<file path="src/rtl/ahb_apb_bridge_param.sv">
// AHB-Lite to APB bridge: one outstanding transfer, address-decoded one-hot PSEL,
// optional ACCESS timeout, two-cycle AHB ERROR response.
module ahb_apb_bridge_param #(
  parameter int AW      = 32,
  parameter int DW      = 32,
  parameter int NSLV    = 4,
  parameter int SEL_LSB = 12,
  parameter int TIMEOUT = 0
) (
  input  logic            HCLK,
  input  logic            HRESET,
  input  logic [1:0]      HTRANS,
  input  logic            HWRITE,
  input  logic            HREADYIN,
  input  logic [AW-1:0]   HADDR,
  input  logic [DW-1:0]   HWDATA,
  output logic [DW-1:0]   HRDATA,
  output logic            HREADYOUT,
  output logic            HRESP,
  output logic [NSLV-1:0] PSEL,
  output logic            PENABLE,
  output logic            PWRITE,
  output logic [AW-1:0]   PADDR,
  output logic [DW-1:0]   PWDATA,
  input  logic [DW-1:0]   PRDATA,
  input  logic            PREADY,
  input  logic            PSLVERR
);
  localparam int IW = $clog2((NSLV < 2) ? 2 : NSLV);

  typedef enum logic [2:0] {IDLE, WWAIT, SETUP, ACCESS, ERR1, ERR2} state_t;

  state_t        state, state_nxt;
  logic [IW-1:0] idx, idx_in;
  logic [15:0]   wait_cnt;
  logic          sample, idx_bad, timed_out, apb_act;

  // NONSEQ and SEQ both carry HTRANS[1]=1; bit 0 only separates them.
  logic unused_htrans0;
  assign unused_htrans0 = HTRANS[0];

  assign idx_in    = HADDR[SEL_LSB +: IW];
  assign idx_bad   = (int'(idx_in) >= NSLV);
  assign sample    = ((state == IDLE) || (state == ERR2)) && HREADYIN && HTRANS[1];
  // Counts the current stalled cycle too, so TIMEOUT=N allows exactly N ACCESS cycles.
  assign timed_out = (TIMEOUT != 0) && !PREADY &&
                     (({1'b0, wait_cnt} + 17'd1) == 17'(TIMEOUT));

  always_comb begin
    state_nxt = state;
    case (state)
      IDLE, ERR2: begin
        if (sample) begin
          if (idx_bad)     state_nxt = ERR1;
          else if (HWRITE) state_nxt = WWAIT;
          else             state_nxt = SETUP;
        end else begin
          state_nxt = IDLE;
        end
      end
      WWAIT:  state_nxt = SETUP;
      SETUP:  state_nxt = ACCESS;
      ACCESS: begin
        if (PREADY)         state_nxt = PSLVERR ? ERR1 : IDLE;
        else if (timed_out) state_nxt = ERR1;
      end
      ERR1:    state_nxt = ERR2;
      default: state_nxt = IDLE;
    endcase
  end

  always_ff @(posedge HCLK or posedge HRESET) begin
    if (HRESET) begin
      state    <= IDLE;
      idx      <= '0;
      PADDR    <= '0;
      PWRITE   <= 1'b0;
      PWDATA   <= '0;
      HRDATA   <= '0;
      wait_cnt <= '0;
    end else begin
      state <= state_nxt;
      if (sample) begin
        PADDR  <= HADDR;
        PWRITE <= HWRITE;
        idx    <= idx_in;
      end
      if (state == WWAIT)
        PWDATA <= HWDATA;
      if ((state == ACCESS) && PREADY && !PSLVERR && !PWRITE)
        HRDATA <= PRDATA;
      if (state == SETUP)
        wait_cnt <= '0;
      else if ((state == ACCESS) && !PREADY)
        wait_cnt <= wait_cnt + 16'd1;
    end
  end

  assign apb_act   = (state == SETUP) || (state == ACCESS);
  assign PENABLE   = (state == ACCESS);
  assign HREADYOUT = (state == IDLE) || (state == ERR2);
  assign HRESP     = (state == ERR1) || (state == ERR2);

  for (genvar s = 0; s < NSLV; s++) begin : g_psel
    assign PSEL[s] = apb_act && (idx == IW'(s));
  end
endmodule

</file>
<file path="config.mk">
export PLATFORM = asap7
export DESIGN_NAME = ahb_apb_bridge_param
export DESIGN_NICKNAME = d
export VERILOG_FILES = /design/src/rtl/ahb_apb_bridge_param.sv
export SDC_FILE = /design/constraint.sdc
export NUM_CORES = 1
export LEC_CHECK = 0
export BUFFER_PORTS_ARGS = -buffer_cell BUFx2_ASAP7_75t_R
export CORE_UTILIZATION = 50
export CORNER = WC
export DETAILED_ROUTE_END_ITERATION = 10
export PLACE_DENSITY = 0.82
export SYNTH_ARGS = -nofsm -noshare
export SYNTH_HDL_FRONTEND = slang
export SYNTH_SLANG_ARGS = --single-unit
</file>
<file path="constraint.sdc">
# times in ps, capacitances in fF
create_clock -name HCLK -period 614 [get_ports HCLK]
set_clock_uncertainty 10 [all_clocks]
set_input_delay 30.7 -clock HCLK [delete_from_list [all_inputs] [get_ports HCLK]]
set_output_delay 30.7 -clock HCLK [all_outputs]
set_load 5 [all_outputs]
</file>
## After elaboration in Yosys (flattened, before gate mapping)

Index checks and enable logic that the tools add are counted.
Widths: inputs -> output; s select.

- Equal/unequal tests: 9
- Multiplexer cells: 5
- Reduce and logical (&&, ||, !) cells: 17

Operators with widths:

| operator | number |
|---|---|
| $pmux 3 s5 | 1 |
| $logic_and 1x1->1 | 9 |
| $mux 3 | 3 |
| $eq 3x2->1 const B | 2 |
| $eq 3x3->1 const B | 2 |
| $eq 2x2->1 const B | 2 |
| $eq 3x1->1 const B | 1 |
| $logic_not 3->1 | 1 |
| $logic_or 1x1->1 | 3 |
| $eq 2x1->1 const B | 1 |
| $logic_not 1->1 | 2 |
| $logic_not 2->1 | 1 |
| $mux 2 | 1 |
| $ne 2x1->1 const B | 1 |
| $reduce_or 2->1 | 1 |

- Flip-flop bits (word level): 102
- Input bits: 104
- Output and inout port bits: 104

## Depth between registers and ports, before layout

Gate-level depths: netlist (run 1).

- Word-level depth: 6
- Gate-level depth with buffers: 6
- Gate-level depth less buffers: 4

## Worst setup path after synthesis (run 1)

Ideal clock, no wire load.

- Path kind: flip-flop to flip-flop
- From: register state[0]
- To: register PADDR[0]
- Library setup time: 34.0 ps
- Data arrival time: 321.3 ps
- Required time: 570.0 ps
- Path slack: 248.7 ps
- Stages on the path, launching flop included: 5
- Path buffers: 1
- Cells stage by stage: DFFASRHQNx1 -> XNOR2x2 -> NAND2x1 -> BUFx3 -> OA21x2

- Word-level cells in the longest chain between the ends: 4
- Elaborated cells between the ends (all ways): 5
- Classes of those cells: eq/ne (1); reduce/logical (4)

Ends and longest elaborated chain:

| item | RTL line | source |
|---|---|---|
| from (decl) | 33 | `state_t state, state_nxt;` |
| from (signal assigned) | 82 | `state <= state_nxt;` |
| $eq 3x3->1 / $logic_not 3->1 (equally long branches) | 44 | `assign sample = ((state == IDLE) \|\| (state == ERR2)) && HREADYIN && HTRANS[1];` |
| $logic_or 1x1->1 (*) | 44 |  |
| $logic_and 1x1->1 (*) (2 in a row) | 44 |  |
| to (signal assigned) | 76 | `PADDR <= '0;` |
| to (signal assigned) | 84 | `PADDR <= HADDR;` |
| to (decl) | 23 | `output logic [AW-1:0] PADDR,` |

Every way passes the cells marked *; elsewhere a longest branch is shown, timed or not.
A chain may end at the register's enable or synchronous reset.

## Worst setup path in the final report (run 1)

- From: register state[1]
- To: register PADDR[1]

The elaborated chain is that of the path after synthesis.

==> flow_summary_export.csv, run 1 <==
group,metric,value,unit
layout,fin_nets,1016,
critical_path,worstSetupPathType,"flip-flop to flip-flop",
route,initialDrtViolationCount,131,
synthesis,ys_warn_count,1,
cts,cts_resized,0,
critical_path,cp.required,670,ps
synthesis,synth_seq_cells,100,
cts,cts_tree,"built",
floorplanning,die_x,13.45,µm
grt,grt_max_degree,65,
cts,htreeDepth,3,
placement,io_buffers,206,
grt,gr-total-overflow,0,
placement,place_congestion,0.5772,
worst_hold_path,hold_start,"HWDATA[7]",
critical_path,end_kind,"flip-flop",
route,drt-wirelength-per-cell,1.851,µm
cts,insertion_delay,92,ps
critical_path,arrival,523,ps
layout,post-route-util,77.00,%
timing,slew_violations,0,
critical_path,crit_start,"state[1]$_DFFE_PP0P_",
power,ir_worst_vdd,3.993,mV
timing,maxSlewHeadroom,36.11,%
synthesis,ys_types,22,
floorplanning,die_area,180.9,µm²
timing,rsz0062_at_grt,"no",
cts,cts_sinks,100,
critical_path,startpoint_type,"flip-flop",
grt,grt_usage,12.32,%
route,antenna_left,0,
synthesis,avgSynthCellArea,0.1470,µm²
power,p_per_area,9342,mW/mm²
cts,cts_setup_buffers,0,
grt,grt_pass1_vias,5930,
power,p_leak,920.4,nW
synthesis,syn_area,65.55,µm²
route,vias,6066,
cts,hold_buffers,167,
layout,antenna_cells,0,
layout,multi_input_area,20.57,µm²
route,wl,1851,µm
synthesis,seq_area_frac_synth,57.83,%
floorplanning,initial_utilization,50.73,%
cts,cts_buffers,9,
power,total_power,0.9295,mW
timing,worst_slew_pin_slew,204.4,ps
layout,drive_above_1_share,55.02,%
route,first_pass_iters,3,
route,vias_per_cell,6.066,
layout,final_common_cell,"BUFx2",
critical_path,cp_max_fo,23,
worst_hold_path,hold_class,"input pin to flip-flop",
timing,setup_viol,0,
timing,hold_viol_final,0,
synthesis,syn_inst,446,
floorplanning,die_y,13.45,µm
cts,root_buffer,"BUFx4",
floorplanning,num_rows,42,
layout,fill_cells,520,
layout,final_cell_mix,"381 x BUFx2, 102 x INVx1, 100 x DFFASRHQNx1, 100 x TIEHIx1, 97 x OA21x2",
route,drc_errors,0,
timing,tns,0,ps
cts,clk_path_buf_depth,2,
outcome,status,"complete, no violations",
floorplanning,coreArea,129.2,µm²
critical_path,r2r_start,"state[1]$_DFFE_PP0P_",
timing,clock.fmax,2141,MHz
layout,register_area,37.91,µm²
floorplanning,io_pins,208,
critical_path,rrSetupSlack,147,ps
cts,path_clk_slew,43,ps
timing,period_share,76.08,%
flow_run,maxCapViolCount,0,
grt,grt_pass1_wl,2843,µm
layout,synthToLayoutAreaGrowth,51.78,%
placement,hpwl,1159,µm
timing,post-route-min-period,467.1,ps
[flip-flops by register name, summed over array words and instances, names as in the netlist]
signal  cells
PADDR      32
PWDATA     32
HRDATA     32
state       3
PWRITE      1
[final timing paths]
check	to	cells after the start
setup / recovery	PADDR[1]$_DFFE_PP0P_	4
hold / removal	PWDATA[7]$_DFFE_PP0P_	4
min in group asynchronous	HRDATA[2]$_DFFE_PP0P_	4
hold reg to reg	PWDATA[8]$_DFFE_PP0P_	2
max in group asynchronous	PADDR[13]$_DFFE_PP0P_	5
setup reg to reg	PADDR[1]$_DFFE_PP0P_	4
[area by class of cell]
type | instances | area share (%)
clock buffer | 12 | 1.377
tap | 84 | 2.462
timing repair buffer | 382 | 28.11
clock inverter | 3 | 0.2491
inverter | 104 | 4.631
multi-input combinational | 215 | 20.68
tie | 100 | 4.396
sequential | 100 | 38.10
[power by group]
| part | switching (mW) | internal (mW) |
|---|---|---|
| Combinational | 0.315 | 0.222 |
| Sequential | 0.0380 | 0.273 |
| Clock | 0.0466 | 0.0334 |
| Total | 0.400 | 0.528 |
[kinds of logic after synthesis]
| logic type | share of synthesized area (%) |
|---|---|
| AO/OA/AOI/OAI | 20.31 |
| buffers and inverters | 10.72 |
| other | 0.06673 |
| AND/OR/NAND/NOR | 10.83 |
| flip-flops | 57.83 |
| XOR/XNOR | 0.2447 |
[worst max-delay path: stages (launching register included)]
cell	delay, ps
DFFASRHQNx1	128
AND3x1	108
BUFx2	105
AO21x1	52
OA21x2	33
[metrics by stage]
stage                     instance area [µm²]  cells  setup slack (ps)  hold WS [ps]
after floorplan                         69.88    545             104.6         10.87
after global placement                  85.56    816             172.1         42.53
after detailed placement                85.56    816             168.4         43.40
after CTS                               99.35    998             162.2        -11.76
after global routing                    99.49   1000             136.6        0.5620
final                                   99.49   1000             146.9         5.635
[synthesized netlist by cell type (all sizes together)]
cell	n	area share [%]
NOR2	1	0.22
NAND2	34	4.5
OR2	1	0.13
TIEHI	1	0.067
OA21	97	15
AND3	6	0.80
OR3	33	4.4
AO21	34	4.5
OAI22	1	0.22
AO222	1	0.27
AND2	3	0.40
BUF	26	3.8
XNOR2	1	0.24
INV	104	7.0
AO32	1	0.18
DFFASRHQN	100	58
OR4	2	0.33
[layer usage]
layer / global-route usage [%] / share of wire (%) / routed length, µm
M5: 3.759 / 4.6 / 85
M2: 24.90 / 30 / 562
M6: 0 / 0 / 0
M3: 26.35 / 50 / 922
M7: 0 / 0 / 0
M4: 5.325 / 15 / 281
No activity file was read; power rests on OpenSTA's default activity.
==> run 2, diff against run 1 <==
ABC_AREA = 1   (was not set)
CORE_UTILIZATION = 47   (was 50)
PLACE_DENSITY = 0.79   (was 0.82)
clock period = 381 ps   (was 614 ps; I/O delays follow)
==> run 2 against run 1 <==
The run now ends with setup timing unresolved; worst setup slack worse by 150 ps; global-route usage is 1.6 points lower; via count increased by 21%; worst hold slack lost 0.20 ps; non-clock buffer count rose by 169; largest power group unchanged.
==> flow_summary_export.csv, run 2 <==
group,metric,value,unit
critical_path,startpoint_type,"flip-flop",
route,initialDrtViolationCount,89,
timing,hold_viol_final,0,
power,ir_worst_vdd,4.890,mV
outcome,violations,"setup timing",
synthesis,synth.most_common_cell,"INVx1",
synthesis,ys_warn_count,1,
cts,path_clk_slew,45,ps
cts,cts_tree,"built",
power,pwr-share-comb,63.9,%
synthesis,synth.largest_area_cell,"DFFASRHQNx1",
flow_run,maxCapViolCount,0,
cts,insertion_delay,97,ps
route,wl_m3,1201,µm
layout,drive_above_1_share,53.11,%
floorplanning,coreArea,162.4,µm²
synthesis,seq_area_frac_synth,49.00,%
placement,dp_cells,912,
power,p_seq_share,27.7,%
critical_path,rrSetupSlack,-0.8,ps
cts,clk_path_buf_depth,2,
timing,slew_violations,0,
timing,rsz0062_at_grt,"yes",
placement,place_congestion,0.5690,
layout,largestRegisters,"HRDATA: 32 flops, PADDR: 32 flops, PWDATA: 32 flops",
critical_path,worstSetupPathType,"flip-flop to output port",
cts,root_buffer,"BUFx4",
layout,fill_cells,598,
grt,gr-total-overflow,0,
floorplanning,initial_utilization,47.63,%
layout,register_area,37.91,µm²
floorplanning,die_y,14.83,µm
floorplanning,die_area,219.9,µm²
synthesis,ys_types,22,
floorplanning,die_x,14.83,µm
layout,final_cell_mix,"514 x BUFx2, 129 x INVx1, 100 x DFFASRHQNx1, 100 x TIEHIx1, 99 x OAI21x1",
route,drc_errors,0,
power,p_int,0.8697,mW
critical_path,end_kind,"output port",
critical_path,rr_worst_depth,8,
worst_hold_path,whs_path_depth,6,
layout,synthToLayoutAreaGrowth,64.12,%
layout,instances_no_fill,1252,
critical_path,cp_max_fo,2,
route,antenna_left,0,
cts,cts_buffers,9,
power,switching_share,47.89,%
power,p_clk_share,8.4,%
critical_path,r2r_start,"state[2]$_DFFE_PP0P_",
worst_hold_path,hold_class,"input pin to flip-flop",
route,route.layer.m2.wl,680,µm
floorplanning,num_rows,47,
layout,final_common_cell,"BUFx2",
placement,io_buffers,206,
grt,grt_pass1_vias,6569,
synthesis,syn_inst,522,
placement,hpwl,1233,µm
timing,period_share,100.9,%
timing,maxSlewHeadroom,50.44,%
worst_hold_path,hold_start,"PRDATA[27]",
synthesis,async_reset_ff_share,100.0,%
synthesis,syn_area,77.36,µm²
cts,cts_sinks,100,
floorplanning,io_pins,208,
outcome,status,"finished, violations left",
timing,setup_viol,5,
layout,post-route-util,78.18,%
synthesis,synth_flop_cell,"DFFASRHQNx1",
timing,clock.fmax,2602,MHz
cts,htreeDepth,3,
timing,worst_slew_pin_slew,158.6,ps
grt,grt_pass1_wl,3100,µm
critical_path,r2r-end,"PADDR[10]$_DFFE_PP0P_",
route,wl,2261,µm
route,vias_per_cell,5.858,
grt,grt_usage,10.71,%
power,p_per_area,13160,mW/mm²
placement,dpl_worst_slack,5.155,ps
worst_hold_path,holdPathEnd,"HRDATA[27]$_DFFE_PP0P_",
synthesis,synth_top_area_share,49.00,%
layout,fin_nets,1257,
critical_path,arrival,355,ps
grt,grt_max_degree,46,
route,dr_wl_m4,251,µm
synthesis,synth_area_leaders,"DFFASRHQNx1 49%, OAI21x1 15%, INVx1 7.4%",
power,p_sw,0.8003,mW
route,first_pass_iters,4,
critical_path,cp.required,352,ps
layout,antenna_cells,0,
synthesis,avgSynthCellArea,0.1482,µm²
synthesis,synth_seq_cells,100,
synthesis,synth_common_cells,"130 x INVx1, 100 x DFFASRHQNx1, 99 x OAI21x1",
route,vias,7334,
route,drt-wirelength-per-cell,1.806,µm
timing,post-route-min-period,384.3,ps
timing,whs,5.439,ps
layout,multi_input_area,30.37,µm²
power,total_power,1.671,mW
timing,setup_ws,-3.299,ps
power,p_leak,1267,nW
run 2: timing repair:
item                                    in CTS  in global routing
hold endpoints to repair                   142                116
endpoints found under the setup margin       6                106
gates cloned                                 0                  3
setup buffers                               11                  1
pin swaps                                    7                 15
resized for setup                           19                 31
hold buffers                               190                119
run 2: kinds of logic after synthesis:
family,count (synthesis),share of synthesized area [%]
DFF,100,49.00
other,1,0.05654
buffers and inverters,166,12.63
and+or+nand+nor,120,19.17
AOI/OAI and AO/OA,135,19.15
run 2: how the worst max path moves through the flow:
stage / depth (start not counted) / slack, ps / to / from
floorplan: 6 / -3 / PADDR[0]$_DFFE_PP0P_ / state[2]$_DFFE_PP0P_
global placement: 7 / 5 / PWRITE$_DFFE_PP0P_ / state[2]$_DFFE_PP0P_
detailed placement: 7 / 5 / state[0]$_DFFE_PP0P_ / state[2]$_DFFE_PP0P_
CTS: 5 / -2 / HREADYOUT / state[2]$_DFFE_PP0P_
global route: 4 / -18 / PSEL[3] / state[1]$_DFFE_PP0P_
finish: 5 / -3 / HREADYOUT / state[2]$_DFFE_PP0P_
run 2: power groups by stage:
stage,Combinational [mW],Clock (mW),Sequential (mW)
finish,1.07,0.140,0.462
detailed placement,0.921,0,0.468
floorplan,0.734,0,0.465
global route,1.11,0.147,0.468
global placement,0.913,0,0.466
CTS,0.992,0.140,0.458
run 2: per-stage QoR:
| step | instance area [µm²] | setup TNS, ps |
|---|---|---|
| floorplan | 82.26 | -67.40 |
| global placement | 98.94 | 0 |
| detailed placement | 98.94 | 0 |
| CTS | 116.3 | -3.401 |
| global route | 127.0 | -222.9 |
| finish | 127.0 | -5.316 |
run 2: area by class of cell:
class | count | area share (%)
repair buffers | 551 | 34.21
flip-flops and latches | 100 | 29.86
multi-input cells | 255 | 23.92
inverters | 136 | 4.869
tie cells | 100 | 3.445
well taps | 94 | 2.159
clock buffers | 12 | 1.102
clock inverters | 4 | 0.4364
run 2: per-layer routing:
metal	share of wire (%)	up-vias	global-route usage, %
M4	11	134	3.931
M6	0	0	0
M2	30	3861	21.37
M5	5.7	0	4.219
M3	53	606	22.77
M7	0	-	0
M1	-	2733	-
run 2: critical path, stage by stage (launching register included):
cell and delay [ps]:
DFFASRHQNx1 104, BUFx3 42, OAI21x1 26, NOR2x2 28, BUFx12f 31, BUFx12f 26
==> run 3, diff against run 2 <==
ABC_AREA = 0   (was 1)
CORE_UTILIZATION = 45   (was 47)
PLACE_DENSITY = 0.78   (was 0.79)
SLEW_MARGIN = 20   (was not set)
==> run 3 against run 2 <==
The flow still finishes with violations (setup timing); register-to-register slack lost 24 ps; cell area shrank 10%; global-route usage grew 0.59 points; largest power group unchanged; critical path depth is the same; first-iteration DRC count grew 78%; die area shrank 10%; highest routed layer unchanged; worst setup slack lost 31 ps; sequential power grew 9.5%; final cell count shrank 8.1%.
==> flow_summary_export.csv, run 3 (synthesized netlist as in run 1, its figures left out) <==
group,metric,value,unit
timing,period_share,108.9,%
placement,place_congestion,0.5930,
grt,gr-total-overflow,0,
floorplanning,initial_utilization,45.82,%
critical_path,critPathMostFrequentCell,"BUFx3",
power,p_leak,1192,nW
critical_path,cpPeakStageDelay,109,ps
route,vias,7001,
critical_path,rrSetupSlack,-25,ps
layout,final_common_cell,"BUFx2",
grt,grt_pass1_vias,5966,
timing,whs,7.627,ps
floorplanning,coreArea,143.1,µm²
power,p_sw,0.6907,mW
cts,path_clk_slew,46,ps
power,p_int,0.9471,mW
placement,io_buffers,206,
critical_path,worstSetupPathType,"flip-flop to output port",
floorplanning,io_pins,208,
grt,grt_pass1_wl,2853,µm
timing,maxSlewHeadroom,61.14,%
route,wl,2259,µm
critical_path,r2r-end,"PWDATA[18]$_DFFE_PP0P_",
floorplanning,die_area,197.9,µm²
floorplanning,die_y,14.07,µm
outcome,status,"finished, violations left",
critical_path,cp.required,352,ps
timing,slew_violations,0,
cts,cts_sinks,100,
power,switching_share,42.14,%
grt,grt_max_degree,35,
outcome,violations,"setup timing",
cts,clk_path_buf_depth,2,
critical_path,startpoint_type,"flip-flop",
layout,fill_cells,523,
route,drc_errors,0,
layout,synthToLayoutAreaGrowth,73.87,%
floorplanning,die_x,14.07,µm
timing,rsz0062_at_grt,"yes",
critical_path,crit_start,"state[1]$_DFFE_PP0P_",
layout,drive_above_1_share,62.34,%
power,p_seq_share,30.9,%
timing,setup_viol,80,
critical_path,cpMaxStageDelayCell,"DFFASRHQNx1",
critical_path,arrival,386,ps
route,antenna_left,0,
critical_path,path_cells,"INVx1, BUFx3, AND2x4, AND3x1, BUFx3",
power,p_clk_share,9.0,%
route,initialDrtViolationCount,158,
timing,worst_slew_pin_slew,124.4,ps
critical_path,rr_worst_depth,7,
layout,final_cell_mix,"481 x BUFx2, 101 x INVx1, 100 x DFFASRHQNx1, 100 x TIEHIx1, 97 x OA21x2",
layout,fin_nets,1161,
route,drt-wirelength-per-cell,1.964,µm
floorplanning,num_rows,44,
timing,post-route-min-period,415.1,ps
route,first_pass_iters,4,
timing,clock.fmax,2409,MHz
timing,hold_viol_final,0,
critical_path,crit_path_end,"PSEL[2]",
critical_path,end_kind,"output port",
flow_run,maxCapViolCount,0,
route,wl_m3,1163,µm
cts,root_buffer,"BUFx4",
placement,dpl_worst_slack,8.027,ps
power,pwr-share-comb,60.1,%
cts,htreeDepth,3,
timing,setup_ws,-34.07,ps
grt,grt_usage,11.30,%
route,dr_wl_m4,319,µm
power,ir_worst_vdd,4.373,mV
cts,insertion_delay,97,ps
layout,post-route-util,79.67,%
placement,hpwl,1200,µm
timing,tns,-1076,ps
critical_path,r2r_start,"state[1]$_DFFE_PP0P_",
power,p_per_area,14380,mW/mm²
route,vias_per_cell,6.088,
cts,cts_buffers,9,
route,route.layer.m2.wl,648,µm
layout,largestRegisters,"HRDATA: 32 flops, PADDR: 32 flops, PWDATA: 32 flops",
critical_path,cp_max_fo,4,
layout,antenna_cells,0,
cts,cts_tree,"built",
worst_hold_path,hold_class,"input pin to async pin",
==> run 3: cell count changes in the layout (fill, tap and decap cells not counted), sizes merged, moves of 2 or more <==
cell / previous run / this run
OR4: 0 / 2
AOI21: 4 / 0
INV: 139 / 106
BUF: 563 / 541
OR3: 0 / 33
NOR2: 40 / 1
NAND2: 40 / 34
OA21: 0 / 97
AND2: 1 / 3
OAI21: 99 / 0
AO21: 32 / 34
NAND3: 33 / 0
==> run 3: power groups by stage <==
stage / Clock (mW) / Sequential, mW / Combinational, mW
floorplan: 0 / 0.499 / 0.642
global placement: 0 / 0.503 / 0.836
detailed placement: 0 / 0.506 / 0.844
CTS: 0.147 / 0.497 / 0.895
global route: 0.156 / 0.512 / 1.01
finish: 0.148 / 0.506 / 0.985
==> run 3: area by class of cell <==
| cell class | count | area, µm² | area share, % |
|---|---|---|---|
| clock buffers | 14 | 1.750 | 1.535 |
| clock inverters | 2 | 0.1604 | 0.1407 |
| inverters | 104 | 4.622 | 4.055 |
| multi-input cells | 215 | 21.40 | 18.78 |
| flip-flops and latches | 100 | 37.91 | 33.26 |
| well taps | 88 | 2.566 | 2.252 |
| tie cells | 100 | 4.374 | 3.838 |
| repair buffers | 527 | 41.19 | 36.14 |
==> run 3: worst min path at each step <==
stage | startpoint | endpoint | slack, ps | cells after the start
after floorplan | HWRITE | state[1]$_DFFE_PP0P_ | -0.8 | 1
after global placement | HWRITE | state[1]$_DFFE_PP0P_ | 31 | 2
after detailed placement | HWRITE | state[1]$_DFFE_PP0P_ | 31 | 2
after CTS | PRDATA[14] | HRDATA[14]$_DFFE_PP0P_ | -30 | 3
after global routing | HRESET | PADDR[14]$_DFFE_PP0P_ | 6 | 5
final | HRESET | PADDR[14]$_DFFE_PP0P_ | 8 | 5
==> run 3: layer usage <==
metal	share of wire, %	GRT usage, %	up-vias
M2	29	24.76	3619
M3	51	22.25	725
M1	-	-	2515
M7	0	0	-
M4	14	4.290	142
M5	5.7	4.414	0
M6	0	0	0
==> run 3: through the flow <==
step                power [mW]  cell area, µm²  std cells
global placement         1.339           87.29        835
global route             1.681           114.0       1150
detailed placement       1.350           87.29        835
finish                   1.639           114.0       1150
floorplan                1.142           69.90        545
CTS                      1.538           102.9       1031
==> run 3: critical path, delay by kind of cell (launching register included) <==
family	cells	cell delay [ps]
DFF	1	109
and+or+nand+nor	2	75
buffers and inverters	3	104
==> run 3: what timing repair did <==
item | CTS | global route
hold endpoints to repair | 144 | 81
gates cloned | 0 | 11
hold buffers | 173 | 97
gates resized for setup | 22 | 51
pin swaps | 3 | 9
setup buffers | 7 | 11
endpoints found under the setup margin | 6 | 103
